[src/rtl/ball_physics_pkg.sv]
// ball_pkg: shared state codes, fixed-point formats and default geometry for the ball engine
// Contents:
//   ST_*     FSM state codes (2-bit)
//   POS_W    signed Q11.4 position width; VEL_W signed Q8.4 velocity width; FRAC fraction bits
//   *_DEF    default launch point and playfield limits in pixels
package ball_pkg;

    localparam int POS_W = 15;
    localparam int VEL_W = 12;
    localparam int FRAC  = 4;

    localparam int X0_DEF      = 10;
    localparam int Y0_DEF      = 300;
    localparam int FLOOR_Y_DEF = 460;
    localparam int X_MAX_DEF   = 639;

    typedef logic [1:0] state_t;

    localparam state_t ST_IDLE   = 2'd0;
    localparam state_t ST_FLIGHT = 2'd1;
    localparam state_t ST_LANDED = 2'd2;

    typedef logic signed [POS_W-1:0] pos_t;
    typedef logic signed [VEL_W-1:0] vel_t;

    function automatic pos_t to_pos(input int pix);
        return pos_t'(pix << FRAC);
    endfunction

endpackage

[src/rtl/ball_physics_frame_tick_gen.sv]
// frame_tick_gen: turns each rising edge of vsync into a one-cycle frame tick
// Ports:
//   CLK25MHZ  pixel clock
//   reset     asynchronous, active-high
//   i_vsync   vertical sync, active-high
//   o_tick    one-cycle pulse on the cycle after a detected vsync rise
module frame_tick_gen (
    input  logic CLK25MHZ,
    input  logic reset,
    input  logic i_vsync,
    output logic o_tick
);

    logic       r_vs;
    logic       r_vs_d;
    logic       r_tick;
    logic [1:0] r_fill;

    // vsync is produced on the same pixel clock, so one sample stage suffices.
    // r_fill blocks edge detection until both samples hold real post-reset values,
    // so a vsync already high at reset release is not mistaken for a new frame.
    always_ff @(posedge CLK25MHZ or posedge reset) begin
        if (reset) begin
            r_vs   <= 1'b0;
            r_vs_d <= 1'b0;
            r_fill <= 2'b00;
            r_tick <= 1'b0;
        end else begin
            r_vs   <= i_vsync;
            r_vs_d <= r_vs;
            r_fill <= {r_fill[0], 1'b1};
            r_tick <= r_vs & ~r_vs_d & r_fill[1];
        end
    end

    assign o_tick = r_tick;

endmodule

[src/rtl/ball_physics.sv]
// ball_physics: per-frame projectile motion of a ball with floor/side landing and timed rest
// Ports:
//   CLK25MHZ, reset      pixel clock, asynchronous active-high reset
//   vsync                vertical sync; motion advances once per frame
//   launch               shot request, honoured only in IDLE
//   vx0, vy0             signed Q4.4 launch velocity, px/frame (negative vy is upward)
//   ball_x, ball_y       ball position in pixels for the pixel generator
//   in_flight, landed    FLIGHT / LANDED state flags
module ball_physics
    import ball_pkg::*;
#(
    parameter int X0          = X0_DEF,
    parameter int Y0          = Y0_DEF,
    parameter int GRAVITY     = 1,
    parameter int FLOOR_Y     = FLOOR_Y_DEF,
    parameter int X_MAX       = X_MAX_DEF,
    parameter int REST_FRAMES = 60
) (
    input  logic              CLK25MHZ,
    input  logic              reset,
    input  logic              vsync,
    input  logic              launch,
    input  logic signed [7:0] vx0,
    input  logic signed [7:0] vy0,
    output logic [9:0]        ball_x,
    output logic [9:0]        ball_y,
    output logic              in_flight,
    output logic              landed
);

    localparam pos_t P_X0    = to_pos(X0);
    localparam pos_t P_Y0    = to_pos(Y0);
    localparam pos_t P_FLOOR = to_pos(FLOOR_Y);
    localparam pos_t P_XMAX  = to_pos(X_MAX);
    localparam pos_t P_XLIM  = to_pos(X_MAX + 1);
    localparam int   VEL_MAX = 2 ** (VEL_W - 1) - 1;

    state_t                r_state;
    pos_t                  r_px;
    pos_t                  r_py;
    vel_t                  r_vx;
    vel_t                  r_vy;
    logic [15:0]           r_cnt;
    pos_t                  w_npx;
    pos_t                  w_npy;
    logic signed [VEL_W:0] w_vy_sum;
    vel_t                  w_vy_next;
    logic                  w_tick;
    logic                  w_floor;
    logic                  w_left;
    logic                  w_right;
    logic                  w_land;

    frame_tick_gen u_tick (
        .CLK25MHZ (CLK25MHZ),
        .reset    (reset),
        .i_vsync  (vsync),
        .o_tick   (w_tick)
    );

    assign w_npx     = r_px + pos_t'(r_vx);
    assign w_npy     = r_py + pos_t'(r_vy);
    // One guard bit so the gravity add can be saturated instead of wrapping.
    assign w_vy_sum  = (VEL_W + 1)'(r_vy) + (VEL_W + 1)'(GRAVITY);
    assign w_vy_next = (w_vy_sum > VEL_MAX) ? vel_t'(VEL_MAX) : vel_t'(w_vy_sum);
    assign w_floor   = w_npy >= P_FLOOR;
    assign w_left    = w_npx[POS_W-1];
    assign w_right   = w_npx >= P_XLIM;
    assign w_land    = w_floor | w_left | w_right;

    always_ff @(posedge CLK25MHZ or posedge reset) begin
        if (reset) begin
            r_state <= ST_IDLE;
            r_px    <= P_X0;
            r_py    <= P_Y0;
            r_vx    <= '0;
            r_vy    <= '0;
            r_cnt   <= '0;
        end else if (r_state == ST_IDLE) begin
            // A launch on a tick cycle only loads; the first move waits for the next tick.
            if (launch) begin
                r_vx    <= vel_t'(vx0);
                r_vy    <= vel_t'(vy0);
                r_state <= ST_FLIGHT;
            end
        end else if (r_state == ST_FLIGHT) begin
            if (w_tick) begin
                r_px    <= w_left ? '0 : (w_right ? P_XMAX : w_npx);
                r_py    <= w_floor ? P_FLOOR : w_npy;
                r_vx    <= w_land ? '0 : r_vx;
                r_vy    <= w_land ? '0 : w_vy_next;
                r_state <= w_land ? ST_LANDED : ST_FLIGHT;
            end
        end else if (w_tick) begin
            // The tick that finds the counter at REST_FRAMES-1 ends the rest period.
            if (r_cnt == 16'(REST_FRAMES - 1)) begin
                r_state <= ST_IDLE;
                r_cnt   <= '0;
                r_px    <= P_X0;
                r_py    <= P_Y0;
            end else begin
                r_cnt   <= r_cnt + 16'd1;
            end
        end
    end

    // The ball may leave through the top; report row 0 while it is above the screen.
    assign ball_x    = r_px[POS_W-1] ? '0 : r_px[FRAC+9:FRAC];
    assign ball_y    = r_py[POS_W-1] ? '0 : r_py[FRAC+9:FRAC];
    assign in_flight = r_state == ST_FLIGHT;
    assign landed    = r_state == ST_LANDED;

endmodule

[config.mk]
export PLATFORM = ihp-sg13g2
export DESIGN_NAME = ball_physics
export DESIGN_NICKNAME = d
export VERILOG_FILES = /design/src/rtl/ball_physics_pkg.sv /design/src/rtl/ball_physics_frame_tick_gen.sv /design/src/rtl/ball_physics.sv
export SDC_FILE = /design/constraint.sdc
export NUM_CORES = 1
export LEC_CHECK = 0
export BUFFER_PORTS_ARGS = -buffer_cell sg13g2_buf_2
export CORE_ASPECT_RATIO = 1.4
export CORE_MARGIN = 20
export CORE_UTILIZATION = 62
export DETAILED_ROUTE_END_ITERATION = 7
export PLACE_DENSITY = 0.88
export SYNTH_ARGS = -nofsm -noshare
export SYNTH_HDL_FRONTEND = slang
export SYNTH_SLANG_ARGS = --single-unit
[constraint.sdc]
create_clock -name CLK25MHZ -period 6.3 [get_ports CLK25MHZ]
set_clock_uncertainty 0.15 [all_clocks]
set_input_delay 0 -clock CLK25MHZ [delete_from_list [all_inputs] [get_ports CLK25MHZ]]
set_output_delay 0 -clock CLK25MHZ [all_outputs]
set_load 0.02 [all_outputs]
==> results of run 1 <==
-- sequential cells by signal (all words and copies together) (netlist names) --
| name | flops |
|---|---|
| r_state | 2 |
| r_py | 15 |
| u_tick.r_fill | 2 |
| r_cnt | 16 |
| r_vy | 12 |
| u_tick.r_vs | 1 |
| r_vx | 8 |
| u_tick.r_vs_d | 1 |
| r_px | 14 |
| u_tick.o_tick | 1 |
-- worst paths after layout --
| path | slack (ps) | startpoint | to |
|---|---|---|---|
| hold reg to reg | 40 | u_tick.r_fill[0] | u_tick.r_fill[1] |
| min in group asynchronous | 300 | reset | r_vx[2] |
| setup reg to reg | 3270 | r_vy[1] | r_vy[1] |
| setup / recovery | 3270 | r_vy[1] | r_vy[1] |
| max in group asynchronous | 4890 | reset | r_vy[6] |
| hold / removal | 30 | vsync | u_tick.r_vs |
-- critical path: cells and delay by family (launching register included) --
family,cells,cell delay (ps)
compound gates,6,1180
flops,1,240
simple gates,2,510
xor+xnor,1,130
mux,1,200
buf+inv,3,490
-- kinds of logic (layout without fill, tap and decap cells) --
kind of cell / Yosys count / count (layout) / synth area share
compound gates: 156 / 156 / 0.175
xor+xnor: 39 / 39 / 0.0617
buf+inv: 105 / 170 / 0.0915
flops: 72 / 72 / 0.384
mux: 7 / 7 / 0.0138
other cells: 1 / 1 / 0.000791
simple gates: 285 / 285 / 0.273
-- final cells by class --
cell class,instances,area (µm²),area share
tie,1,7.26,0.000701
sequential,72,3530,0.341
timing repair buffer,101,980,0.0946
inverter,44,240,0.0231
clock inverter,8,43.5,0.00421
multi-input combinational,487,4810,0.464
clock buffer,17,749,0.0724
-- cells in the final DEF, fill, tap and decap left out, drive strengths merged, types with 28 or more instances in the layout --
cell	netlist	final
nand2	58	58
a21oi	41	41
nand3	44	44
inv	44	52
nor2	64	64
o21ai	57	57
a22oi	28	28
buf	61	99
xnor2	28	28
dfrbpq	72	72
-- report_power, final --
group          internal [mW]  switching (mW)
combinational          0.410           0.633
sequential             0.821           0.130
clock                  0.383           0.159
total                   1.61           0.922
-- metrics by stage --
stage / util / cell area (µm²) / power [mW] / cells / setup WS [ps]
finish: 0.724 / 10400 / 2.54 / 730 / 3270
floorplan: - / 9180 / 1.78 / 665 / 4320
global route: 0.724 / 10400 / 2.67 / 730 / 3100
CTS: 0.724 / 10400 / 2.51 / 730 / 3350
detailed placement: 0.647 / 9250 / 1.94 / 686 / 3370
global placement: 0.647 / 9250 / 1.88 / 686 / 3580
-- routing by layer --
layer | vias up | share of wire
Metal5 | - | 0.0027
Metal4 | 6 | 0.11
Metal3 | 345 | 0.36
Metal2 | 2397 | 0.53
Metal1 | 2460 | -
==> out/qor.yml, run 1 <==
synthesis:
  yosysWarnings: 1
  synth_commonest_cells: "72 x dfrbpq_1, 64 x nor2_1, 58 x nand2_1"
  synth-main-ff-cell: "dfrbpq_1"
  synth_most_common_cell: "dfrbpq_1"
  syn_area_mm2: 0.00918
  ys_ff_latch: 72
  synth_largest_area_cell: "dfrbpq_1"
  synthTopCellsByArea: "dfrbpq_1 38%, o21ai_1 5.6%, nor2_1 5.1%"
  syn-num-nets: 685
  synth_top_cell_area_share: 0.384
  ys_seq_area_frac: 0.384
  synth_cell_type_count: 33
  syn_avg_cell_area_um2: 13.8
  syn_inst: 665
placed_design:
  finalWeightedCongestion: 0.511
  dp_hpwl_um: 14000
  io_buffers: 41
timing:
  period_minus_slack_ps: 3030
  drv_fanout: 1
  hold_slack_ps: 30.0
  post-route-period-util: 0.481
  hold_violations: 0
  max-slew-margin-rel: 0.834
  rsz0062_at_grt: "false"
  worst_slew_pin_slew_ps: 416
  drv_slew: 0
  finalSetupViolations: 0
  fmax_mhz: 330
  tns_ps: 0
detailed_routing:
  detail-route-antenna-nets: 0
  vias: 5208
  drc: 0
  first_pass_iters: 5
  viasPerCell: 7.13
  wl_metal4_um: 2200
  wire_per_inst_um: 26.6
  wl_um: 19500
  wl_metal3_um: 6930
  wl_metal2_um: 10300
  drt_iter0_markers: 504
floorplanning:
  rows: 37
  io_pins: 42
  tap-cell-count: 0
  die_h_um: 184
  dieArea_mm2: 0.0263
  fp.coreArea_mm2: 0.0143
  start_util: 0.642
  die_x_um: 143
flow_run:
  maxCapViolCount: 0
critical_path:
  cp.required_ps: 6310
  crit_top_cell: "o21ai_1"
  crit_type: "flip-flop to flip-flop"
  crit_arrival_ps: 3040
  cp_max_fo: 8
  crit_chain: "a22oi_1 -> o21ai_1 -> a22oi_1 -> o21ai_1 -> nand3b_1 -> mux2_1 -> xnor2_1 -> o21ai_1 -> buf_1 -> buf_1 -> buf_1 -> nand3_1 -> o21ai_1"
  critPathCaptureType: "flip-flop"
  critPathMaxStageDelay_ps: 280
  r2r_cells: 13
  crit_path_start_kind: "flip-flop"
  cp_slowest_cell: "nand3b_1"
cts:
  cts_root_buf: "buf_8"
  cts.sinks: 72
  cts_resized: 0
  cts_setup_buffers: 0
  insertion_delay_ps: 290
  cts_tree: "built"
  clk_path_buf_depth: 2
  cts_buffers: 17
  cts_htree_levels: 4
  cts_hold_buffers: 19
  clk_pin_slew_ps: 30
global_routing:
  top_usage_layer: "Metal2"
  grt_util_metal4: 0.0114
  grt_pass1_vias: 4716
  overflow: 0
  antenna_found_initial: 0
  grt_pass1_wl_um: 30600
  metal2_usage: 0.298
  grt_max_degree: 17
  grt_use_metal3: 0.124
  grtUsageTotal: 0.103
power_and_ir_drop:
  power_density_mw_per_mm2: 245
  worst_ir_drop_vdd_uv: 2760
  p_leak_nw: 321
finish:
  nNetsFinal: 744
  fillers: 631
  antennaDiodeCount: 0
  area_growth_pct: 12.8
  layout-drive-gt1-share: 0.0863
hold_path:
  hold_depth: 2
  hp-class: "input pin to flip-flop"
run_status:
  violations: "max-fanout violations"
  status: "finished, violations left"
Power figures use the tool's default switching activity.
==> inputs of run 2 (changes only) <==
--- a/config.mk
+++ b/config.mk
@@ -5,12 +5,13 @@
 export SDC_FILE = /design/constraint.sdc
 export NUM_CORES = 1
 export LEC_CHECK = 0
+export ABC_AREA = 1
 export BUFFER_PORTS_ARGS = -buffer_cell sg13g2_buf_2
 export CORE_ASPECT_RATIO = 1.4
 export CORE_MARGIN = 20
-export CORE_UTILIZATION = 62
+export CORE_UTILIZATION = 60
 export DETAILED_ROUTE_END_ITERATION = 7
-export PLACE_DENSITY = 0.88
+export PLACE_DENSITY = 0.87
 export SYNTH_ARGS = -nofsm -noshare
 export SYNTH_HDL_FRONTEND = slang
 export SYNTH_SLANG_ARGS = --single-unit
==> constraint.sdc (replaced) <==
create_clock -name CLK25MHZ -period 2.83 [get_ports CLK25MHZ]
set_clock_uncertainty 0.15 [all_clocks]
set_input_delay 0 -clock CLK25MHZ [delete_from_list [all_inputs] [get_ports CLK25MHZ]]
set_output_delay 0 -clock CLK25MHZ [all_outputs]
set_load 0.02 [all_outputs]
==> run 2 against run 1 <==
Net effect:
- the flow still finishes with violations (max-fanout violations)
- maximum frequency rose by 20%
- sequential cell count did not move
- total power grew 87%
- register-to-register slack got worse by 3000 ps
- first-iteration DRC count decreased by 37%
- synthesized cell count down 9.2%
- area after synthesis down 12%
- cell area down 10%
- critical path depth up 9
- largest power group is now sequential cells
- highest routed layer is now Metal4
==> out/qor.yml, run 2 <==
detailed_routing:
  first_pass_iters: 4  # -1
  wl_metal2_um: 8510  # -17%
  viasPerCell: 6.04  # -15%
  detail-route-antenna-nets: 0  # unchanged
  wl_metal4_um: 934  # -58%
  wl_um: 15200  # -22%
  wl_metal3_um: 5740  # -17%
  drc: 0  # unchanged
  drt_iter0_markers: 317  # -37%
  vias: 4212  # -19%
  wire_per_inst_um: 21.8  # -18%
finish:
  layout_commonest_cell: "nand2_1"
  nNetsFinal: 711  # -4.4%
  stdcell_count: 697  # -4.5%
  area_growth_pct: 15.0
  fillers: 600  # -4.9%
  utilization: 0.721  # -0.00340
  top_register: "r_cnt"
  antennaDiodeCount: 0  # unchanged
  reg_top3: "r_cnt x16, r_py x15, r_px x14"
  largest_reg_flops: 16  # unchanged
  layout-drive-gt1-share: 0.135  # +0.0486
  final_cell_mix: "129 x nand2_1, 83 x inv_1, 72 x dfrbpq_1, 67 x nor2_1, 54 x o21ai_1"
cts:
  clk_pin_slew_ps: 30  # about the same
  cts_resized: 0  # unchanged
  cts.sinks: 72  # unchanged
  insertion_delay_ps: 330  # +40 ps
  cts_hold_buffers: 25  # +6
  cts_htree_levels: 4  # unchanged
  clk_path_buf_depth: 2  # unchanged
  cts_buffers: 17  # unchanged
  cts_tree: "built"
  cts_setup_buffers: 0  # unchanged
  cts_root_buf: "buf_4"
hold_path:
  hold_start: "launch"
  hp-class: "input pin to flip-flop"
global_routing:
  grt_max_degree: 17  # unchanged
  grt_pass1_wl_um: 24900  # -18%
  antenna_found_initial: 0  # unchanged
  overflow: 0  # unchanged
  grtUsageTotal: 0.0889  # -0.0142
  grt_pass1_vias: 4024  # -15%
placed_design:
  dp.cells: 647  # -5.7%
  io_buffers: 41  # unchanged
  finalWeightedCongestion: 0.505  # -1.1%
  dp_hpwl_um: 11200  # -20%
  pre_cts_slack_ps: 394  # -2970 ps
timing:
  drv_fanout: 1  # unchanged
  post-route-period-util: 0.891  # +0.410
  hold_violations: 0  # unchanged
  drv_slew: 0  # unchanged
  max-slew-margin-rel: 0.869  # +0.0353
  tns_ps: 0  # unchanged
  fmax_mhz: 397  # +20%
  worst_slew_pin_slew_ps: 327  # -88.6 ps
  period_minus_slack_ps: 2520  # -511 ps
  finalSetupViolations: 0  # unchanged
  postLayoutSetupSlackWorst_ps: 309  # -2960 ps
  rsz0062_at_grt: "false"
critical_path:
  crit_path_start_kind: "flip-flop"
  crit_arrival_ps: 2570  # -470 ps
  cp_max_fo: 8  # unchanged
  rr_startpoint: "r_vx[0]"
  crit_type: "flip-flop to flip-flop"
  ff2ff_setup_slack_ps: 310  # -2960 ps
  critPathCaptureType: "flip-flop"
  cp.required_ps: 2870  # -3440 ps
  worstSetupStartpoint: "r_vx[0]"
power_and_ir_drop:
  swShare: 0.355  # -0.00833
  p_comb_frac: 0.413  # +0.002
  p_leak_nw: 284  # -11%
  switchingPower_mw: 1.69  # +83%
  power_density_mw_per_mm2: 511  # +110%
  p_int_mw: 3.06  # +90%
  power.share.clock: 0.150  # -0.064
  worst_ir_drop_vdd_uv: 5490  # +99%
  pwr-share-seq: 0.436  # +0.061
  power_mw: 4.75  # +87%
floorplanning:
  tap-cell-count: 0  # unchanged
  dieArea_mm2: 0.0245  # -6.9%
  fp.coreArea_mm2: 0.0129  # -9.8%
  die_x_um: 138  # -3.4%
  die_h_um: 177  # -3.6%
  io_pins: 42  # unchanged
  start_util: 0.626  # -0.0156
  rows: 35  # -5.4%
synthesis:
  synth_commonest_cells: "129 x nand2_1, 75 x inv_1, 72 x dfrbpq_1"
  synth_most_common_cell: "nand2_1"
  ys_ff_latch: 72  # unchanged
  syn-num-nets: 624  # -8.9%
  syn_avg_cell_area_um2: 13.4  # -3.2%
  yosysWarnings: 1  # unchanged
  synth_largest_area_cell: "dfrbpq_1"
  syn_inst: 604  # -9.2%
  ys_seq_area_frac: 0.437  # +0.0525
  synth_top_cell_area_share: 0.437  # +0.0525
  syn_area_mm2: 0.00808  # -12%
  synthTopCellsByArea: "dfrbpq_1 44%, nand2_1 12%, o21ai_1 6.1%"
  synth_cell_type_count: 27  # -18%
  synth-main-ff-cell: "dfrbpq_1"
run_status:
  status: "finished, violations left"
  violations: "max-fanout violations"
flow_run:
  maxCapViolCount: 0  # unchanged
==> run 2: cell count changes in the layout (fill, tap and decap cells not counted), sizes merged, moves of 8 or more <==
| cell | change |
|---|---|
| or2 | -10 |
| a221oi | -12 |
| and2 | -15 |
| a22oi | -21 |
| nand4 | -8 |
| xor2 | +9 |
| nand3 | -18 |
| buf | -14 |
| inv | +32 |
| a21oi | -16 |
| nand2 | +102 |
| a21o | -16 |
| nand2b | -13 |
==> run 2: per-layer routing <==
layer   GRT usage  share of wire
Metal2      0.258           0.56
Metal4    0.00407          0.061
Metal3      0.114           0.38
Metal5          0              0
==> run 2: metrics by stage <==
stage               cell area, µm²  hold slack (ps)
global placement              8450            -59.2
finish                        9290             44.2
global route                  9290             52.3
CTS                           9290             32.9
detailed placement            8450            -58.4
floorplan                     8080             -118
==> run 2: critical path, stage by stage, from the launching register on <==
cell	delay (ps)
dfrbpq_1	210
nand2_2	70
o21ai_1	140
nand2_2	100
nand2_2	60
nand2_2	60
nand2_2	50
nand2_2	50
nand3_1	60
nand3_1	110
nand2_1	80
nand3_1	100
nand2_2	70
nand2_2	60
nand2_1	60
nand2_1	90
nand3_1	60
nand2_1	90
a21oi_2	100
buf_1	170
nand3_1	160
buf_1	170
o21ai_1	120
==> run 2: area by class of cell <==
| type | count | area [µm²] | share of cell area |
|---|---|---|---|
| clock buffer | 17 | 392 | 0.0422 |
| clock inverter | 8 | 43.5 | 0.00469 |
| inverter | 76 | 415 | 0.0447 |
| multi-input combinational | 430 | 3920 | 0.422 |
| sequential | 72 | 3530 | 0.380 |
| tie | 1 | 7.26 | 0.000781 |
| timing repair buffer | 93 | 980 | 0.105 |
==> run 2: final timing paths <==
path,end,depth (start not counted)
min in group asynchronous,r_px[11],3
max in group asynchronous,r_vx[0],6
hold reg to reg,u_tick.r_fill[1],0
setup / recovery,r_vy[3],22
hold / removal,r_vx[3],6
setup reg to reg,r_vy[3],22
==> run 2: kinds of logic (layout without fill, tap and decap cells) <==
family	after synthesis	after routing	synth area share
other	1	1	0.000899
xor gates and xnor gates	44	44	0.0791
buffers and inverters	101	194	0.0764
and+or+nand+nor	298	298	0.304
AOI/OAI and AO/OA	88	88	0.103
DFF	72	72	0.437
==> run 2: power by group through the flow <==
stage          Clock, mW  Combinational [mW]  Sequential (mW)
2_1_floorplan          0                1.52             2.00
3_3_place_gp           0                1.80             2.07
3_5_place_dp           0                1.87             2.08
4_1_cts            0.722                1.95             2.07
5_1_grt            0.767                2.18             2.11
6_report           0.714                1.96             2.07
==> inputs of run 3 (changes only) <==
--- a/config.mk
+++ b/config.mk
@@ -5,11 +5,10 @@
 export SDC_FILE = /design/constraint.sdc
 export NUM_CORES = 1
 export LEC_CHECK = 0
-export ABC_AREA = 1
 export BUFFER_PORTS_ARGS = -buffer_cell sg13g2_buf_2
 export CORE_ASPECT_RATIO = 1.4
 export CORE_MARGIN = 20
-export CORE_UTILIZATION = 60
+export CORE_UTILIZATION = 61
 export DETAILED_ROUTE_END_ITERATION = 7
 export PLACE_DENSITY = 0.87
 export SYNTH_ARGS = -nofsm -noshare
==> run 3 against run 2 <==
Net effect:
- the flow still finishes with violations (max-fanout violations)
- final cell count grew 5.7%
- global-route usage is 1.1 points higher
- hold slack better by 5.8 ps
- highest routed layer is now Metal5
==> out/qor.yml, run 3 (same netlist as run 1, synthesis figures left out) <==
timing:
  rsz0062_at_grt: "false"
  tns_ps: 0  # unchanged
  post-route-period-util: 0.952  # +0.0614
  drv_slew: 0  # unchanged
  drv_fanout: 1  # unchanged
  period_minus_slack_ps: 2700  # +174 ps
  finalSetupViolations: 0  # unchanged
  hold_violations: 0  # unchanged
  max-slew-margin-rel: 0.846  # -0.0236
  fmax_mhz: 371  # -6.4%
  worst_slew_pin_slew_ps: 387  # +59.2 ps
cts:
  cts_setup_buffers: 0  # unchanged
  cts_htree_levels: 4  # unchanged
  cts.sinks: 72  # unchanged
  cts_tree: "built"
  cts_buffers: 17  # unchanged
  cts_root_buf: "buf_8"
  insertion_delay_ps: 300  # -30 ps
  clk_pin_slew_ps: 30  # about the same
  clk_path_buf_depth: 2  # unchanged
power_and_ir_drop:
  p_leak_nw: 334  # +17%
  power_density_mw_per_mm2: 540  # +5.7%
  worst_ir_drop_vdd_uv: 6260  # +14%
detailed_routing:
  wl_metal4_um: 1620  # +73%
  wl_metal3_um: 6820  # +19%
  drc: 0  # unchanged
  first_pass_iters: 5  # +1
  wl_um: 18800  # +24%
  wire_per_inst_um: 25.6  # +17%
  detail-route-antenna-nets: 0  # unchanged
  drt_iter0_markers: 438  # +38%
  wl_metal2_um: 10400  # +22%
  viasPerCell: 6.96  # +15%
  vias: 5127  # +22%
critical_path:
  crit_family: "compound AO/OA/AOI/OAI gates"
  crit_buf_inv: 3  # +1
  ff2ff_setup_slack_ps: 130  # -170 ps
  critPathMaxStageDelay_ps: 330  # +120 ps
  cp_max_fo: 8  # unchanged
  crit_arrival_ps: 2700  # +130 ps
  crit_path_start_kind: "flip-flop"
  cp_slowest_cell: "o21ai_1"
  cp.required_ps: 2840  # -30 ps
  critPathCaptureType: "flip-flop"
  worstSetupStartpoint: "r_vy[1]"
  crit_type: "flip-flop to flip-flop"
  rr_startpoint: "r_vy[1]"
  crit_chain: "a22oi_1 -> o21ai_1 -> a22oi_1 -> o21ai_1 -> nand3b_1 -> buf_1 -> nand2b_1 -> a221oi_1 -> o21ai_1 -> buf_1 -> buf_1 -> nand3_1 -> a22oi_1"
hold_path:
  hold_start: "u_tick.r_fill[0]"
  hp-class: "flip-flop to flip-flop"
floorplanning:
  start_util: 0.636  # +0.00962
  fp.coreArea_mm2: 0.0144  # +12%
  io_pins: 42  # unchanged
  tap-cell-count: 0  # unchanged
  dieArea_mm2: 0.0266  # +8.7%
  die_h_um: 185  # +4.5%
  rows: 37  # +5.7%
  die_x_um: 144  # +4.1%
run_status:
  status: "finished, violations left"
  violations: "max-fanout violations"
placed_design:
  io_buffers: 41  # unchanged
  finalWeightedCongestion: 0.513  # +1.7%
  placed_cell_area_mm2: 0.00929  # +10%
  dp_hpwl_um: 13500  # +21%
global_routing:
  grtUsageTotal: 0.0995  # +0.0106
  grt_pass1_vias: 4786  # +19%
  grt_max_degree: 17  # unchanged
  antenna_found_initial: 0  # unchanged
  overflow: 0  # unchanged
  grt_pass1_wl_um: 30200  # +21%
finish:
  antennaDiodeCount: 0  # unchanged
  layout-drive-gt1-share: 0.0896  # -0.0453
  fillers: 614  # +2.3%
  seqCellArea_mm2: 0.00353  # unchanged
  utilization: 0.723  # +0.00207
  nNetsFinal: 751  # +5.6%
  layout_commonest_cell: "dfrbpq_1"
  final_cell_mix: "72 x dfrbpq_1, 64 x nor2_1, 58 x nand2_1, 57 x o21ai_1, 52 x inv_1"
  top_register: "r_cnt"
  reg_top3: "r_cnt x16, r_py x15, r_px x14"
  multi_input_area_mm2: 0.00481  # +23%
  final_design_area_no_fill_mm2: 0.0104  # +12%
  largest_reg_flops: 16  # unchanged
  area_growth_pct: 13.6
flow_run:
  maxCapViolCount: 0  # unchanged
-- run 3: changes by cell type in the layout (fill, tap and decap cells not counted), sizes merged, moves of 15 or more --
cell	delta
and2	+15
buf	+19
nand3	+18
a21o	+16
a22oi	+21
a21oi	+16
nand2	-102
inv	-32
-- run 3: path summary, 6_finish.rpt --
path / cells past startpoint / end
hold reg to reg: 0 / u_tick.r_fill[1]
hold / removal: 0 / u_tick.r_fill[1]
setup reg to reg: 13 / r_vy[8]
setup / recovery: 13 / r_vy[8]
min in group asynchronous: 3 / r_vx[6]
max in group asynchronous: 7 / r_cnt[12]
-- run 3: cell type report --
cell class	instances	area share
clock buffers	17	0.0718
clock inverters	8	0.00417
inverters	44	0.0230
multi-input cells	487	0.461
flip-flops and latches	72	0.338
tie cells	1	0.000696
repair buffers	108	0.101
-- run 3: repair_timing --
action / 4_1_cts / 5_1_grt
endpoints found under the setup margin: 0 / 2
gates resized for setup: 0 / 1
hold buffers: 20 / 1
hold endpoints to repair: 25 / 1
-- run 3: worst reg2reg max path, delay by kind of cell, from the launching register on --
kind | cells | stage delay (ps)
and+or+nand+nor | 3 | 330
AOI/OAI and AO/OA | 7 | 1300
buffers and inverters | 3 | 520
DFF | 1 | 240
-- run 3: routing by layer --
| metal | track usage | part of all wire |
|---|---|---|
| Metal5 | 0 | 0.00027 |
| Metal4 | 0.0121 | 0.086 |
| Metal3 | 0.125 | 0.36 |
| Metal2 | 0.279 | 0.55 |
-- run 3: power by group --
group          internal (mW)  switching (mW)
Sequential              1.83           0.293
Combinational          0.934            1.38
Clock                  0.853           0.352
Total                   3.61            2.02
-- run 3: metrics by stage --
step / power (mW) / instances / hold WS [ps] / worst slack, ps
after global placement: 4.21 / 691 / -57.8 / 384
after detailed placement: 4.32 / 691 / -56.1 / 269
after floorplan: 3.96 / 665 / -118 / 849
final: 5.64 / 737 / 50.0 / 135
after CTS: 5.59 / 736 / 23.1 / 228
after global routing: 5.95 / 737 / 56.1 / 21.2
